[src/rtl/cpu_system_pkg.sv]
// Shared types for the SAP-style CPU system: data/address types, opcodes,
// core phase and system control states.
package cpu_system_pkg;

    typedef logic [7:0] byte_t;
    typedef logic [3:0] addr_t;

    localparam int CPU_OUT_DEPTH_DEF = 4;

    typedef enum logic [3:0] {
        OP_NOP = 4'h0,
        OP_LDA = 4'h1,
        OP_ADD = 4'h2,
        OP_SUB = 4'h3,
        OP_OUT = 4'h6,
        OP_JMP = 4'h7,
        OP_HLT = 4'hF
    } opcode_t;

    typedef enum logic {
        PH_FETCH,
        PH_EXEC
    } core_phase_t;

    typedef enum logic [1:0] {
        ST_LOAD,
        ST_RUN,
        ST_HALT
    } cpu_sys_state_t;

endpackage

[src/rtl/cpu_core.sv]
// Two-phase (fetch/execute) accumulator CPU. reset_i is a synchronous hold,
// clk_en_i advances one phase per enabled clock.
module cpu_core import cpu_system_pkg::*; (
    input  logic  clk,
    input  logic  rst_n,
    input  logic  reset_i,
    input  logic  clk_en_i,
    input  byte_t mem_data_i,
    output addr_t mem_addr_o,
    output logic  out_strobe_o,
    output byte_t out_value_o,
    output logic  hlt_o
);

    core_phase_t phase;
    addr_t       pc;
    byte_t       ir;
    byte_t       acc;
    logic        halted;
    opcode_t     op;

    assign op = opcode_t'(ir[7:4]);

    always_ff @(posedge clk or negedge rst_n) begin
        if (!rst_n) begin
            phase  <= PH_FETCH;
            pc     <= '0;
            ir     <= '0;
            acc    <= '0;
            halted <= 1'b0;
        end else if (reset_i) begin
            phase  <= PH_FETCH;
            pc     <= '0;
            ir     <= '0;
            acc    <= '0;
            halted <= 1'b0;
        end else if (clk_en_i && !halted) begin
            if (phase == PH_FETCH) begin
                ir    <= mem_data_i;
                pc    <= pc + 1'b1;
                phase <= PH_EXEC;
            end else begin
                phase <= PH_FETCH;
                case (op)
                    OP_LDA:  acc    <= mem_data_i;
                    OP_ADD:  acc    <= acc + mem_data_i;
                    OP_SUB:  acc    <= acc - mem_data_i;
                    OP_JMP:  pc     <= ir[3:0];
                    OP_HLT:  halted <= 1'b1;
                    default: ;
                endcase
            end
        end
    end

    assign mem_addr_o   = (phase == PH_FETCH) ? pc : ir[3:0];
    assign out_strobe_o = (phase == PH_EXEC) && (op == OP_OUT) && !halted;
    assign out_value_o  = acc;
    assign hlt_o        = halted;

endmodule

[src/rtl/cpu_mem.sv]
// 2**ADDR_W x 8 program/data RAM: asynchronous read, write on the falling clock edge.
module cpu_mem import cpu_system_pkg::*; #(
    parameter int ADDR_W = 4
) (
    input  logic              clk,
    input  logic              we,
    input  logic [ADDR_W-1:0] addr,
    input  byte_t             wdata,
    output byte_t             rdata
);

    byte_t ram [2**ADDR_W];

    // NOTE: storage arrays get no reset; contents must survive a system reset
    // and a reset port would turn the array into a bank of resettable flops.
    always_ff @(negedge clk) begin
        if (we) begin
            ram[addr] <= wdata;
        end
    end

    assign rdata = ram[addr];

endmodule

[src/rtl/cpu_out_fifo.sv]
// Byte FIFO for CPU output values; a push into a full FIFO only lands when a
// pop frees a slot in the same cycle.
module cpu_out_fifo import cpu_system_pkg::*; #(
    parameter int DEPTH = CPU_OUT_DEPTH_DEF
) (
    input  logic                     clk,
    input  logic                     rst_n,
    input  logic                     push,
    input  byte_t                    push_data,
    input  logic                     pop,
    input  logic                     flush,
    output byte_t                    head_data,
    output logic                     valid,
    output logic [$clog2(DEPTH):0]   count,
    output logic                     full
);

    localparam int PTR_W = $clog2(DEPTH);

    byte_t             storage [DEPTH];
    logic [PTR_W-1:0]  wr_ptr;
    logic [PTR_W-1:0]  rd_ptr;
    logic              do_push;
    logic              do_pop;

    assign valid   = (count != '0);
    assign full    = (count == ($clog2(DEPTH)+1)'(DEPTH));
    assign do_pop  = pop && valid;
    assign do_push = push && (!full || do_pop);

    always_ff @(posedge clk or negedge rst_n) begin
        if (!rst_n) begin
            wr_ptr <= '0;
            rd_ptr <= '0;
            count  <= '0;
        end else if (flush) begin
            wr_ptr <= '0;
            rd_ptr <= '0;
            count  <= '0;
        end else begin
            if (do_push) wr_ptr <= wr_ptr + 1'b1;
            if (do_pop)  rd_ptr <= rd_ptr + 1'b1;
            case ({do_push, do_pop})
                2'b10:   count <= count + 1'b1;
                2'b01:   count <= count - 1'b1;
                default: ;
            endcase
        end
    end

    always_ff @(posedge clk) begin
        if (do_push && !flush) begin
            storage[wr_ptr] <= push_data;
        end
    end

    // Empty FIFO presents zero rather than a stale entry.
    assign head_data = valid ? storage[rd_ptr] : '0;

endmodule

[src/rtl/cpu_system.sv]
// CPU system top: streaming program loader, run/halt control and a buffered
// valid/ready output drain around cpu_core and cpu_mem.
module cpu_system import cpu_system_pkg::*; #(
    parameter int MEM_ADDR_W = 4,
    parameter int OUT_DEPTH  = CPU_OUT_DEPTH_DEF
) (
    input  logic                       clk,
    input  logic                       reset_n_i,
    input  logic                       clk_en_i,
    input  logic                       load_valid_i,
    input  logic [7:0]                 load_data_i,
    input  logic                       load_last_i,
    output logic                       load_ready_o,
    input  logic                       reload_i,
    output logic                       run_o,
    output logic                       halt_o,
    output logic                       out_valid_o,
    output logic [7:0]                 out_data_o,
    input  logic                       out_ready_i,
    output logic [$clog2(OUT_DEPTH):0] out_count_o,
    output logic                       out_overflow_o
);

    if (MEM_ADDR_W != $bits(addr_t)) begin : g_bad_addr_w
        $error("cpu_system: MEM_ADDR_W must equal $bits(addr_t)");
    end
    if (OUT_DEPTH < 2 || (OUT_DEPTH & (OUT_DEPTH - 1)) != 0) begin : g_bad_depth
        $error("cpu_system: OUT_DEPTH must be a power of two >= 2");
    end

    localparam logic [MEM_ADDR_W-1:0] LOAD_ADDR_MAX = '1;

    cpu_sys_state_t          state;
    logic [MEM_ADDR_W-1:0]   load_addr;
    logic                    load_fire, load_done, reload_fire;
    logic                    core_reset, core_hlt, core_strobe;
    byte_t                   core_value, mem_rdata, mem_wdata;
    addr_t                   core_addr, mem_addr;
    logic                    mem_we;
    logic                    fifo_push, fifo_pop, fifo_full;

    assign load_ready_o = (state == ST_LOAD);
    assign load_fire    = load_valid_i && load_ready_o;
    assign load_done    = load_fire && (load_last_i || load_addr == LOAD_ADDR_MAX);
    assign reload_fire  = reload_i && (state != ST_LOAD);
    assign core_reset   = (state == ST_LOAD);
    assign fifo_push    = (state == ST_RUN) && core_strobe && clk_en_i;
    assign fifo_pop     = out_valid_o && out_ready_i;

    // NOTE: every signal driven here gets a default first, so no path leaves
    // a value unassigned and no latch is inferred.
    always_comb begin
        mem_we    = 1'b0;
        mem_addr  = core_addr;
        mem_wdata = '0;
        if (state == ST_LOAD) begin
            mem_we    = load_valid_i;
            mem_addr  = addr_t'(load_addr);
            mem_wdata = load_data_i;
        end
    end

    // NOTE: sequential state uses non-blocking assignments so every flop
    // samples pre-edge values regardless of statement order.
    always_ff @(posedge clk or negedge reset_n_i) begin
        if (!reset_n_i) begin
            state     <= ST_LOAD;
            load_addr <= '0;
            run_o     <= 1'b0;
            halt_o    <= 1'b0;
        end else begin
            unique case (state)
                ST_LOAD: if (load_fire) begin
                    load_addr <= load_addr + 1'b1;
                    if (load_done) begin
                        state <= ST_RUN;
                        run_o <= 1'b1;
                    end
                end
                ST_RUN: if (reload_fire) begin
                    state     <= ST_LOAD;
                    load_addr <= '0;
                    run_o     <= 1'b0;
                end else if (core_hlt) begin
                    state  <= ST_HALT;
                    halt_o <= 1'b1;
                end
                ST_HALT: if (reload_fire) begin
                    state     <= ST_LOAD;
                    load_addr <= '0;
                    run_o     <= 1'b0;
                    halt_o    <= 1'b0;
                end
                default: state <= ST_LOAD;
            endcase
        end
    end

    always_ff @(posedge clk or negedge reset_n_i) begin
        if (!reset_n_i) begin
            out_overflow_o <= 1'b0;
        end else if (reload_fire) begin
            out_overflow_o <= 1'b0;
        end else if (fifo_push && fifo_full && !fifo_pop) begin
            out_overflow_o <= 1'b1;
        end
    end

    cpu_core u_core (
        .clk          (clk),
        .rst_n        (reset_n_i),
        .reset_i      (core_reset),
        .clk_en_i     (clk_en_i),
        .mem_data_i   (mem_rdata),
        .mem_addr_o   (core_addr),
        .out_strobe_o (core_strobe),
        .out_value_o  (core_value),
        .hlt_o        (core_hlt)
    );

    cpu_mem #(.ADDR_W(MEM_ADDR_W)) u_mem (
        .clk   (clk),
        .we    (mem_we),
        .addr  (mem_addr),
        .wdata (mem_wdata),
        .rdata (mem_rdata)
    );

    cpu_out_fifo #(.DEPTH(OUT_DEPTH)) u_fifo (
        .clk       (clk),
        .rst_n     (reset_n_i),
        .push      (fifo_push),
        .push_data (core_value),
        .pop       (fifo_pop),
        .flush     (reload_fire),
        .head_data (out_data_o),
        .valid     (out_valid_o),
        .count     (out_count_o),
        .full      (fifo_full)
    );

endmodule

[config.mk]
export PLATFORM = ihp-sg13g2
export DESIGN_NAME = cpu_system
export DESIGN_NICKNAME = d
export VERILOG_FILES = /design/src/rtl/cpu_system_pkg.sv /design/src/rtl/cpu_core.sv /design/src/rtl/cpu_mem.sv /design/src/rtl/cpu_out_fifo.sv /design/src/rtl/cpu_system.sv
export SDC_FILE = /design/constraint.sdc
export NUM_CORES = 1
export LEC_CHECK = 0
export BUFFER_PORTS_ARGS = -buffer_cell sg13g2_buf_2
export CORE_UTILIZATION = 41
export CTS_CLUSTER_DIAMETER = 200
export DETAILED_ROUTE_END_ITERATION = 10
export SLEW_MARGIN = 10
export SYNTH_ARGS = -nofsm -noshare
export SYNTH_HDL_FRONTEND = slang
export SYNTH_SLANG_ARGS = --single-unit
[constraint.sdc]
create_clock -name clk -period 2.5 [get_ports clk]
set_input_delay 0.5 -clock clk [delete_from_list [all_inputs] [get_ports clk]]
set_output_delay 0.5 -clock clk [all_outputs]
set_load 0.03 [all_outputs]
# Word-level counts from Yosys, hierarchy flattened
# Memories as Yosys holds them, arrays and structs flattened.
# Cells that the tools add are included.
# totals
regBits,38
mem_bits_rw,160
in_bits,15
mem_count,2
# mem_list
name,depth,word_bits,rd,rd_ports_with_merged_regs,wr,line,source
u_mem.ram,16,8,1,0,1,cpu_mem.sv:12,byte_t ram [2**ADDR_W];
u_fifo.storage,4,8,1,0,1,cpu_out_fifo.sv:20,byte_t storage [DEPTH];
# op_classes
add_sub_neg,8
eq_ne,21
mux,51
n_reduce_logical,42
# op_table
operator,n
8-bit two-way mux,8
4-bit two-way mux,8
8-bit one-hot mux with 3 select lines,1
1-bit two-way mux,19
2-bit two-way mux,9
2-bit nonzero test,9
1-bit logical AND,14
4-bit AND reduction,3
2-bit by 1-bit inequality test with 1-bit output (second input constant),5
3-bit AND reduction,3
4-bit by 1-bit adder with 4-bit output (second input constant),2
8-bit adder,1
4-bit by 2-bit equality test with 1-bit output (second input constant),2
4-bit by 3-bit equality test with 1-bit output (second input constant),2
4-bit equality test (second input constant),2
4-bit one-hot mux with 2 select lines,1
8-bit subtractor,1
2-bit one-hot mux with 3 select lines,1
3-bit one-hot mux with 2 select lines,1
3-bit nonzero test,2
2-bit by 1-bit adder with 2-bit output (second input constant),2
2-bit by 1-bit equality test with 1-bit output (second input constant),2
2-bit equality test (second input constant),2
4-bit by 1-bit equality test with 1-bit output (second input constant),1
other kinds (14),21

# Logic depth before layout (Yosys ltp)
# Gate-level depths: netlist of run 1.
# logic_depth
ltp_word,9
depth_mapped,22
mapped_depth_nobuf,14

# By module
# From an unflattened synthesis of run 1, not the netlist that was laid out.
# hier_totals
cells_unflattened,870
hier_area_um2,18866.7
# by_module_without_submodules
mod,instances,cells_per_inst,area_each_um2
cpu_mem,1,386,10907.6
cpu_core,1,270,3481.2
cpu_out_fifo,1,141,3416.5
cpu_system,1,73,1061.4

==> flow_metrics.tcl, run 1 <==
set metrics [dict create \
    status "finished, violations left" \
    violations "max-fanout violations, negative setup slack" \
    fin_setup_tns_ns -28.63 \
    grtUsagemetal2_pct 21.2 \
    p_sw_mw 3.42 \
    maxCapViolations 0 \
    gr-usage-all-layers_pct 8.25 \
    fin_area_um2 26500 \
    synthTopCellsByArea "dfrbpq_1, mux2_1, mux4_1, o21ai_1, nand2_1" \
    synthMuxAreaShare_pct 19.3 \
    multi_input_area_um2 8740 \
    top_usage_layer "Metal2" \
    slew_headroom_pct 81.4 \
    antenna_cells 0 \
    cp-end-kind "flop" \
    die_y_um 252 \
    drt-total-wl_um 40400 \
    wl_metal2_um 22500 \
    crit_type "flop to flop" \
    whs_endpoint "u_mem.ram[4][6]" \
    n_tap_cell 0 \
    gr-total-overflow 0 \
    die_w_um 252 \
    critPathArrivalTime_ns 3.60 \
    drtIter0Drc 482 \
    hold_viol 0 \
    synth.distinct_cells 39 \
    fin_cells 1682 \
    use_metal3_pct 12.4 \
    die_area_um2 63600 \
    worst_skew_pair.late_latency_ns 0.40 \
    r2r-end "u_core.out_value_o[5]" \
    layout-drive-gt1-share_pct 17.4 \
    cts.clk_slew.worst_paths_ns 0.04 \
    antenna_found_initial 0 \
    hold_start "u_mem.ram[4][6]" \
    postPlaceCellArea_um2 23100 \
    htreeDepth 5 \
    hold_depth 2 \
    cts_buffer_depth 3 \
    worst_pin_slew_ns 0.465 \
    numCtsBuffers 49 \
    yosys-top-cells-count "dfrbpq_1, mux2_1, nand2_1" \
    syn_to_final_growth_pct 37.2 \
    layout_setup_ws_ns -0.841 \
    p_sw_share_pct 27.1 \
    synth_flop_cell "dfrbpq_1" \
    rsz0062_at_grt "yes" \
    rows 57 \
    cts_tree "done" \
    ir_worst_vdd_uv 10800 \
    synth-xor-area-share_pct 1.13 \
    cp-start-kind "flop" \
    io_buffers 30 \
    synth_area_leader_cell "dfrbpq_1" \
    cts_hold_buf 0 \
    ys_warn_count 1 \
    power_density_nw_per_um2 476 \
    fin_nets 1693 \
    setup_viol 137 \
    cts_root_buf "buf_8" \
    first_pass_iters 4 \
    synth_top_area_share_pct 50.2 \
    synth_comb_area_leader "multiplexers" \
    reg2reg_from "u_mem.ram[14][1]" \
    ys_ff_latch 198 \
    drv_fanout 1 \
    route.vias.total 9321 \
    cts_num_sinks 198 \
    p_leak_nw 1440 \
    first_global_vias 9412 \
    start_util_pct 41.5 \
    ant_nets 0 \
    dp_hpwl_um 29100 \
    cp.required_ns 2.76 \
    finalClockSkew_ns 0.0306 \
    combPwrFrac_pct 32.6 \
    clkPwrFrac_pct 26.8 \
    viasPerCell 5.54 \
    place.gp.congestion 0.466 \
    seqPwrFrac_pct 40.6 \
    synthSimpleGateAreaFrac_pct 14.5 \
    fillers 2449 \
    hp-class "flop to flop" \
    gr-usage-metal4_pct 0.284 \
    reg2reg_depth 16 \
    synth_compound_area_share_pct 8.84 \
    syn-cell-area_um2 19300 \
    drc 0 \
    yosysSeqAreaShare_pct 50.2 \
    cp_max_fo 6 \
    synth.most_common_cell "dfrbpq_1" \
    grt_start_max_net_pins 17 \
    dp_slack_ns -0.827 \
    slew_violations 0 \
    metal4_length_um 1280 \
    synth_cells 1013 \
    reg2reg_slack_ns -0.84 \
    grt_pass1_wl_um 62700 \
    synth.avg_cell_area_um2 19.1 \
    fp.coreArea_um2 46600 \
    wire_per_inst_um 24.0 \
    ioPinCount 31 \
    dpl.cell_count 1447 \
    dr_wl_metal3_um 16600 \
    area.sequential_um2 9710 \
    internal_power_mw 9.20 \
]
[per-stage QoR]
| step | hold slack [ns] | power, mW | utilization [%] |
|---|---|---|---|
| floorplan | 0.262 | 7.95 | - |
| global placement | 0.273 | 8.93 | 49.5 |
| detailed placement | 0.275 | 9.02 | 49.5 |
| CTS | 0.275 | 12.4 | 55.9 |
| global route | 0.264 | 13.2 | 56.9 |
| finish | 0.285 | 12.6 | 56.9 |
[worst max-delay path: stages, from the launching register on]
cell and delay [ns]:
dfrbpq_1 0.17, inv_2 0.03, mux2_1 0.10, a221oi_1 0.11
or4_2 0.30, buf_1 0.10, o21ai_1 0.09, nand4_1 0.13
buf_2 0.11, buf_1 0.07, and2_2 0.10, buf_4 0.09
and4_1 0.09, a221oi_1 0.11, nand4_1 0.16, xnor2_1 0.14
a21oi_2 0.07
[kinds of logic after synthesis]
kind of cell | Yosys count
simple gates | 322
flops | 198
compound gates | 173
mux | 167
buf+inv | 137
xor+xnor | 15
other cells | 1
[cell usage in the layout (no fill, tap or decap), drive strengths merged]
cell	n
a22oi	9
nand2b	7
and4	5
nor2	62
mux4	35
inv	168
and2	32
nor4	15
or2	5
a21oi	38
nand3b	3
mux2	132
nand3	17
dfrbpq	198
a21o	4
nand4	10
nor2b	7
xor2	3
buf	479
o21ai	103
a221oi	19
and3	5
or3	5
tiehi	160
or4	6
nand2	125
xnor2	12
nor3	18
[layout make-up]
type                       instances  area share, %
multi-input combinational        677           32.9
inverter                          36          0.834
clock buffer                      51           5.73
tie                              160           4.37
sequential                       198           36.6
timing repair buffer             428           16.8
clock inverter                   132           2.71
[sequential cells by signal (all words and copies together), names as in the netlist]
name                count
u_core.out_value_o      8
out_overflow_o          1
u_mem.ram             128
u_fifo.wr_ptr           2
u_fifo.rd_ptr           2
u_core.phase            1
u_core.pc               4
u_core.ir               8
load_addr               4
u_fifo.count            3
halt_o                  1
state                   2
run_o                   1
u_fifo.storage         32
u_core.hlt_o            1
[worst max path at each step]
| stage | startpoint | to | slack, ns | cells after the start |
|---|---|---|---|---|
| after floorplan | u_mem.ram[13][2] | u_core.out_value_o[7] | -0.70 | 14 |
| after global placement | u_mem.ram[15][1] | u_core.out_value_o[7] | -0.74 | 13 |
| after detailed placement | u_mem.ram[15][1] | u_core.out_value_o[7] | -0.83 | 12 |
| after CTS | u_mem.ram[1][2] | u_core.out_value_o[7] | -0.83 | 12 |
| after global routing | u_mem.ram[11][2] | u_core.out_value_o[6] | -0.94 | 10 |
| final | u_mem.ram[14][1] | u_core.out_value_o[5] | -0.84 | 16 |
[per-layer routing]
layer,vias up,share of wire (%)
Metal1,4922,-
Metal2,4203,56
Metal3,194,41
Metal4,2,3.2
Metal5,-,0.022
[power by group through the flow]
stage          logic (mW)  registers, mW  clock network (mW)
5_1_grt              4.43           5.16                3.64
3_5_place_dp         3.64           5.16               0.220
3_3_place_gp         3.56           5.15               0.220
4_1_cts              3.86           5.13                3.39
2_1_floorplan        2.63           5.10               0.220
6_report             4.11           5.13                3.39
[repair_timing]
item / CTS / global route
resized for setup: 88 / 59
pin swaps: 47 / 48
gates cloned: 0 / 0
setup buffers: 33 / 38
setup endpoints to repair: 136 / 137
Power figures use the tool's default switching activity.
==> run 2: changes to the inputs <==
--- a/config.mk
+++ b/config.mk
@@ -5,10 +5,13 @@
 export SDC_FILE = /design/constraint.sdc
 export NUM_CORES = 1
 export LEC_CHECK = 0
+export ABC_CLOCK_PERIOD_IN_PS = 2500
 export BUFFER_PORTS_ARGS = -buffer_cell sg13g2_buf_2
-export CORE_UTILIZATION = 41
+export CORE_UTILIZATION = 50
 export CTS_CLUSTER_DIAMETER = 200
 export DETAILED_ROUTE_END_ITERATION = 10
+export HOLD_SLACK_MARGIN = 0.15
+export PLACE_DENSITY = 0.71
 export SLEW_MARGIN = 10
 export SYNTH_ARGS = -nofsm -noshare
 export SYNTH_HDL_FRONTEND = slang
==> flow_metrics.tcl, run 2 (synthesis results as in run 1) <==
set metrics [dict create \
    status "finished, violations left" \
    violations "max-fanout violations, negative setup slack" \
    syn_to_final_growth_pct 36.2 \
    gr-total-overflow 0 \
    reg2reg_depth 11 \
    first_pass_iters 5 \
    power_density_nw_per_um2 481 \
    cp-end-kind "flop" \
    grt_pass1_wl_um 64400 \
    crit_type "flop to flop" \
    drt-total-wl_um 41400 \
    io_buffers 30 \
    hold_viol 0 \
    gr-usage-all-layers_pct 10.1 \
    antenna_found_initial 0 \
    setup_viol 135 \
    fillers 1666 \
    reg2reg_slack_ns -0.86 \
    ant_nets 0 \
    n_tap_cell 0 \
    layout_setup_ws_ns -0.860 \
    cts_root_buf "buf_8" \
    die_w_um 232 \
    maxCapViolations 0 \
    fin_nets 1686 \
    drtIter0Drc 637 \
    final_common_cell "buf_1" \
    dr_wl_metal3_um 16600 \
    final_util_pct 69.6 \
    dp_hpwl_um 29000 \
    place.gp.congestion 0.478 \
    top_regs "u_mem.ram x128, u_fifo.storage x32" \
    reg2reg_from "u_mem.ram[0][3]" \
    critPathArrivalTime_ns 3.58 \
    cts.clk_slew.worst_paths_ns 0.03 \
    cp.required_ns 2.72 \
    cts_tree "done" \
    htreeDepth 5 \
    cts_buffer_depth 3 \
    viasPerCell 5.73 \
    first_global_vias 9552 \
    fp.coreArea_um2 37800 \
    layout-drive-gt1-share_pct 15.5 \
    cts_hold_buf 0 \
    antenna_cells 0 \
    numCtsBuffers 49 \
    finalClockSkew_ns 0.0377 \
    grt_start_max_net_pins 17 \
    slew_headroom_pct 82.5 \
    final_cell_mix "buf_1, dfrbpq_1, inv_1" \
    wire_per_inst_um 24.7 \
    wl_metal2_um 22600 \
    die_y_um 232 \
    slew_violations 0 \
    drc 0 \
    fin_area_um2 26300 \
    cp_max_fo 6 \
    postPlaceCellArea_um2 23000 \
    top_register "u_mem.ram" \
    metal4_length_um 2210 \
    hp-class "input port to asynchronous set/reset pin" \
    ioPinCount 31 \
    die_area_um2 53700 \
    r2r-end "u_core.out_value_o[6]" \
    rows 51 \
    start_util_pct 51.1 \
    cts_num_sinks 198 \
    cp-start-kind "flop" \
    p_leak_nw 926 \
    route.vias.total 9613 \
    largest_register_ffs 128 \
    worst_skew_pair.late_latency_ns 0.41 \
    ir_worst_vdd_uv 12300 \
    worst_pin_slew_ns 0.438 \
    drv_fanout 1 \
    rsz0062_at_grt "yes" \
]
[run 2: per-stage QoR]
| step | std cells | power [mW] | setup TNS, ns | setup slack [ns] | hold slack (ns) |
|---|---|---|---|---|---|
| 4_1_cts | 1652 | 12.4 | -12.85 | -0.792 | 0.276 |
| 2_1_floorplan | 1172 | 7.95 | -6.02 | -0.698 | 0.262 |
| 3_5_place_dp | 1442 | 8.98 | -25.60 | -0.785 | 0.276 |
| 3_3_place_gp | 1442 | 8.87 | -22.89 | -0.686 | 0.275 |
| 5_1_grt | 1679 | 13.3 | -37.82 | -0.983 | 0.252 |
| 6_report | 1679 | 12.7 | -26.26 | -0.860 | 0.291 |
[run 2: worst max path at each step]
stage | from | endpoint | slack, ns | cells past startpoint
after floorplan | u_mem.ram[13][2] | u_core.out_value_o[7] | -0.70 | 14
after global placement | u_mem.ram[10][1] | u_core.out_value_o[5] | -0.69 | 12
after detailed placement | u_mem.ram[14][1] | u_core.out_value_o[6] | -0.78 | 12
after CTS | u_mem.ram[0][3] | u_core.out_value_o[6] | -0.79 | 11
after global routing | u_mem.ram[0][3] | u_core.out_value_o[7] | -0.98 | 12
final | u_mem.ram[0][3] | u_core.out_value_o[6] | -0.86 | 11
[run 2: worst max-delay path, stage by stage (launching register included)]
cell and delay (ns):
dfrbpq_1 0.18, mux4_1 0.21, mux4_1 0.23, or2_1 0.14, or4_1 0.31, and4_1 0.12
or4_1 0.26, buf_1 0.10, nor4_2 0.17, nor4_2 0.09, o21ai_1 0.09, a221oi_1 0.05
[run 2: what timing repair did]
item	4_1_cts	5_1_grt
setup buffers	24	32
pin swaps	31	21
resized for setup	61	44
endpoints found under the setup margin	136	138
[run 2: where the power goes]
group          internal, mW  switching, mW
sequential             4.96          0.183
clock                  2.09           1.32
combinational          2.15           1.96
total                  9.19           3.46
[run 2: area by class of cell]
type                       count  area (µm²)  area share, %
clock buffer                  53        1530           5.82
clock inverter               134         729           2.77
inverter                      36         220          0.834
multi-input combinational    677        8690           33.0
sequential                   198        9700           36.8
tie                          160        1160           4.41
timing repair buffer         421        4300           16.3
[run 2: routing by layer]
metal | vias to the layer above | track usage (%) | part of all wire (%)
Metal5 | - | 0 | 0
Metal4 | 0 | 0.154 | 5.3
Metal3 | 358 | 14.9 | 40
Metal2 | 4332 | 26.6 | 55
Metal1 | 4923 | - | -
==> run 3: changes to the inputs <==
--- a/config.mk
+++ b/config.mk
@@ -7,12 +7,12 @@
 export LEC_CHECK = 0
 export ABC_CLOCK_PERIOD_IN_PS = 2500
 export BUFFER_PORTS_ARGS = -buffer_cell sg13g2_buf_2
-export CORE_UTILIZATION = 50
-export CTS_CLUSTER_DIAMETER = 200
+export CORE_UTILIZATION = 45
 export DETAILED_ROUTE_END_ITERATION = 10
 export HOLD_SLACK_MARGIN = 0.15
-export PLACE_DENSITY = 0.71
+export PLACE_DENSITY = 0.65
 export SLEW_MARGIN = 10
 export SYNTH_ARGS = -nofsm -noshare
 export SYNTH_HDL_FRONTEND = slang
+export SYNTH_HIERARCHICAL = 1
 export SYNTH_SLANG_ARGS = --single-unit
==> flow_metrics.tcl, run 3 <==
set metrics [dict create \
    status "finished, violations left" \
    violations "max-fanout violations, negative setup slack" \
    drtIter0Drc 501 \
    use_metal3_pct 12.8 \
    grt_pass1_wl_um 56700 \
    ys_warn_count 6 \
    final_common_cell "buf_1" \
    final_util_pct 62.1 \
    drt-total-wl_um 36300 \
    fin_area_um2 25500 \
    multi_input_area_um2 8310 \
    viasPerCell 5.47 \
    cp-end-kind "flop" \
    io_buffers 30 \
    cp-start-kind "flop" \
    drv_fanout 1 \
    cts_num_sinks 198 \
    start_util_pct 46.1 \
    die_y_um 240 \
    gr-usage-all-layers_pct 8.39 \
    hold_viol 0 \
    slew_headroom_pct 82.4 \
    cts_hold_buf 0 \
    yosysSeqAreaShare_pct 51.4 \
    dp_hpwl_um 25300 \
    crit_type "flop to flop" \
    syn_to_final_growth_pct 34.9 \
    setup_viol 136 \
    gr-usage-metal4_pct 0.167 \
    antenna_cells 0 \
    internal_power_mw 8.81 \
    layout_setup_ws_ns -0.983 \
    largest_register_ffs 128 \
    ioPinCount 31 \
    combPwrFrac_pct 27.4 \
    synth.most_common_cell "dfrbpq_1" \
    fin_hold_ws_ns 0.287 \
    postPlaceCellArea_um2 22500 \
    maxCapViolations 0 \
    area.sequential_um2 9710 \
    die_area_um2 57500 \
    p_sw_share_pct 24.5 \
    place.gp.congestion 0.462 \
    syn-cell-area_um2 18900 \
    grt_start_max_net_pins 17 \
    yosys-top-cells-count "dfrbpq_1, mux2_1, nor2_1" \
    top_register "u_mem/ram" \
    htreeDepth 5 \
    cp_max_fo 4 \
    power_density_nw_per_um2 459 \
    total_power_mw 11.7 \
    worst_skew_pair.late_latency_ns 0.40 \
    numCtsBuffers 49 \
    n_tap_cell 0 \
    worst_pin_slew_ns 0.440 \
    synth_top_area_share_pct 51.4 \
    p_leak_nw 1150 \
    rows 53 \
    final_cell_mix "buf_1, dfrbpq_1, mux2_1" \
    ant_nets 0 \
    route.vias.total 8245 \
    die_w_um 240 \
    cp.required_ns 2.76 \
    layout-drive-gt1-share_pct 15.5 \
    hp-class "flop to flop" \
    critPathArrivalTime_ns 3.75 \
    first_global_vias 8594 \
    synth_flop_cell "dfrbpq_1" \
    clkPwrFrac_pct 29.1 \
    top_regs "u_mem/ram x128, u_fifo/storage x32" \
    drc 0 \
    synth_area_leader_cell "dfrbpq_1" \
    seqPwrFrac_pct 43.5 \
    synthTopCellsByArea "dfrbpq_1, mux2_1, mux4_1, a21oi_1, nor2_1" \
    cts_tree "done" \
    synth_cells 870 \
    first_pass_iters 5 \
    top_usage_layer "Metal2" \
    fillers 2008 \
    cts.clk_slew.worst_paths_ns 0.03 \
    ys_ff_latch 198 \
    ir_worst_vdd_uv 11500 \
    grtUsagemetal2_pct 21.5 \
    wire_per_inst_um 24.1 \
    antenna_found_initial 0 \
    rsz0062_at_grt "yes" \
    cts_root_buf "buf_8" \
    synth.avg_cell_area_um2 21.7 \
    fp.coreArea_um2 41000 \
    synth.distinct_cells 40 \
    gr-total-overflow 0 \
    p_sw_mw 2.86 \
    finalClockSkew_ns 0.0329 \
    slew_violations 0 \
    fin_nets 1516 \
    cts_buffer_depth 3 \
]
-- run 3: cell count changes after synthesis, sizes merged, moves of 12 or more --
cell	previous run	this run
a221oi	19	7
a22oi	9	32
buf	100	72
inv	37	21
mux2	132	171
nand2	125	48
nor2b	7	19
o21ai	103	29
-- run 3: worst max-delay path, cell delays in order (launching register included) --
cell and delay [ns]:
dfrbpq_2 0.19, mux4_1 0.19, a22oi_1 0.12, nand2_2 0.12, nand2b_1 0.11, a221oi_1 0.11, nor4_2 0.10, o21ai_1 0.20
buf_1 0.12, nand3_1 0.16, a221oi_1 0.21, o21ai_1 0.09, a22oi_1 0.10, mux2_1 0.18, and2_1 0.07
-- run 3: final timing paths --
check,startpoint,to,slack [ns],cells past startpoint
worst max-delay path,u_mem/ram[14][1],u_core/out_value_o[7],-0.98,14
worst min-delay path,out_overflow_o,out_overflow_o,0.29,2
worst max register to register,u_mem/ram[14][1],u_core/out_value_o[7],-0.98,14
worst min register to register,out_overflow_o,out_overflow_o,0.29,2
max in group asynchronous,reset_n_i,u_core/out_value_o[7],1.61,3
min in group asynchronous,reset_n_i,load_addr[2],0.37,1
-- run 3: cells by family (layout without fill, tap and decap cells) --
kind of cell | after synthesis | in the layout | synth area share [%]
AOI/OAI and AO/OA | 123 | 123 | 6.58
xor gates and xnor gates | 13 | 13 | 1.00
buffers and inverters | 93 | 573 | 5.27
DFF | 198 | 198 | 51.4
muxes | 211 | 211 | 24.5
other | 2 | 160 | 0.0769
and+or+nand+nor | 230 | 230 | 11.1
-- run 3: cell type report --
type	count	area share, %
sequential	198	38.1
tie	160	4.56
timing repair buffer	367	15.2
clock inverter	132	2.82
inverter	20	0.492
clock buffer	54	6.07
multi-input combinational	577	32.7
-- run 3: timing repair --
item	CTS	global route
pin swaps	37	28
setup endpoints to repair	137	137
resized for setup	47	26
endpoints found under the hold margin	0	0
setup buffers	25	14
-- run 3: per-stage QoR --
step | std cells | TNS, ns | setup slack (ns)
6_report | 1508 | -30.24 | -0.983
5_1_grt | 1508 | -41.37 | -1.12
4_1_cts | 1496 | -28.49 | -0.950
3_5_place_dp | 1288 | -26.51 | -0.933
3_3_place_gp | 1288 | -25.40 | -0.898
2_1_floorplan | 1028 | -15.50 | -0.760
-- run 3: layer usage --
layer   vias up  wire length [µm]
Metal1     4462                 -
Metal5        -                 3
Metal2     3625             20300
Metal4        2              1110
Metal3      156             14900
-- run 3: power groups by stage --
| stage | Combinational, mW | Sequential, mW | Clock (mW) |
|---|---|---|---|
| after floorplan | 1.80 | 5.08 | 0.220 |
| after global placement | 2.77 | 5.10 | 0.220 |
| after detailed placement | 2.80 | 5.11 | 0.220 |
| after CTS | 3.02 | 5.08 | 3.41 |
| after global routing | 3.44 | 5.10 | 3.67 |
| final | 3.20 | 5.08 | 3.40 |
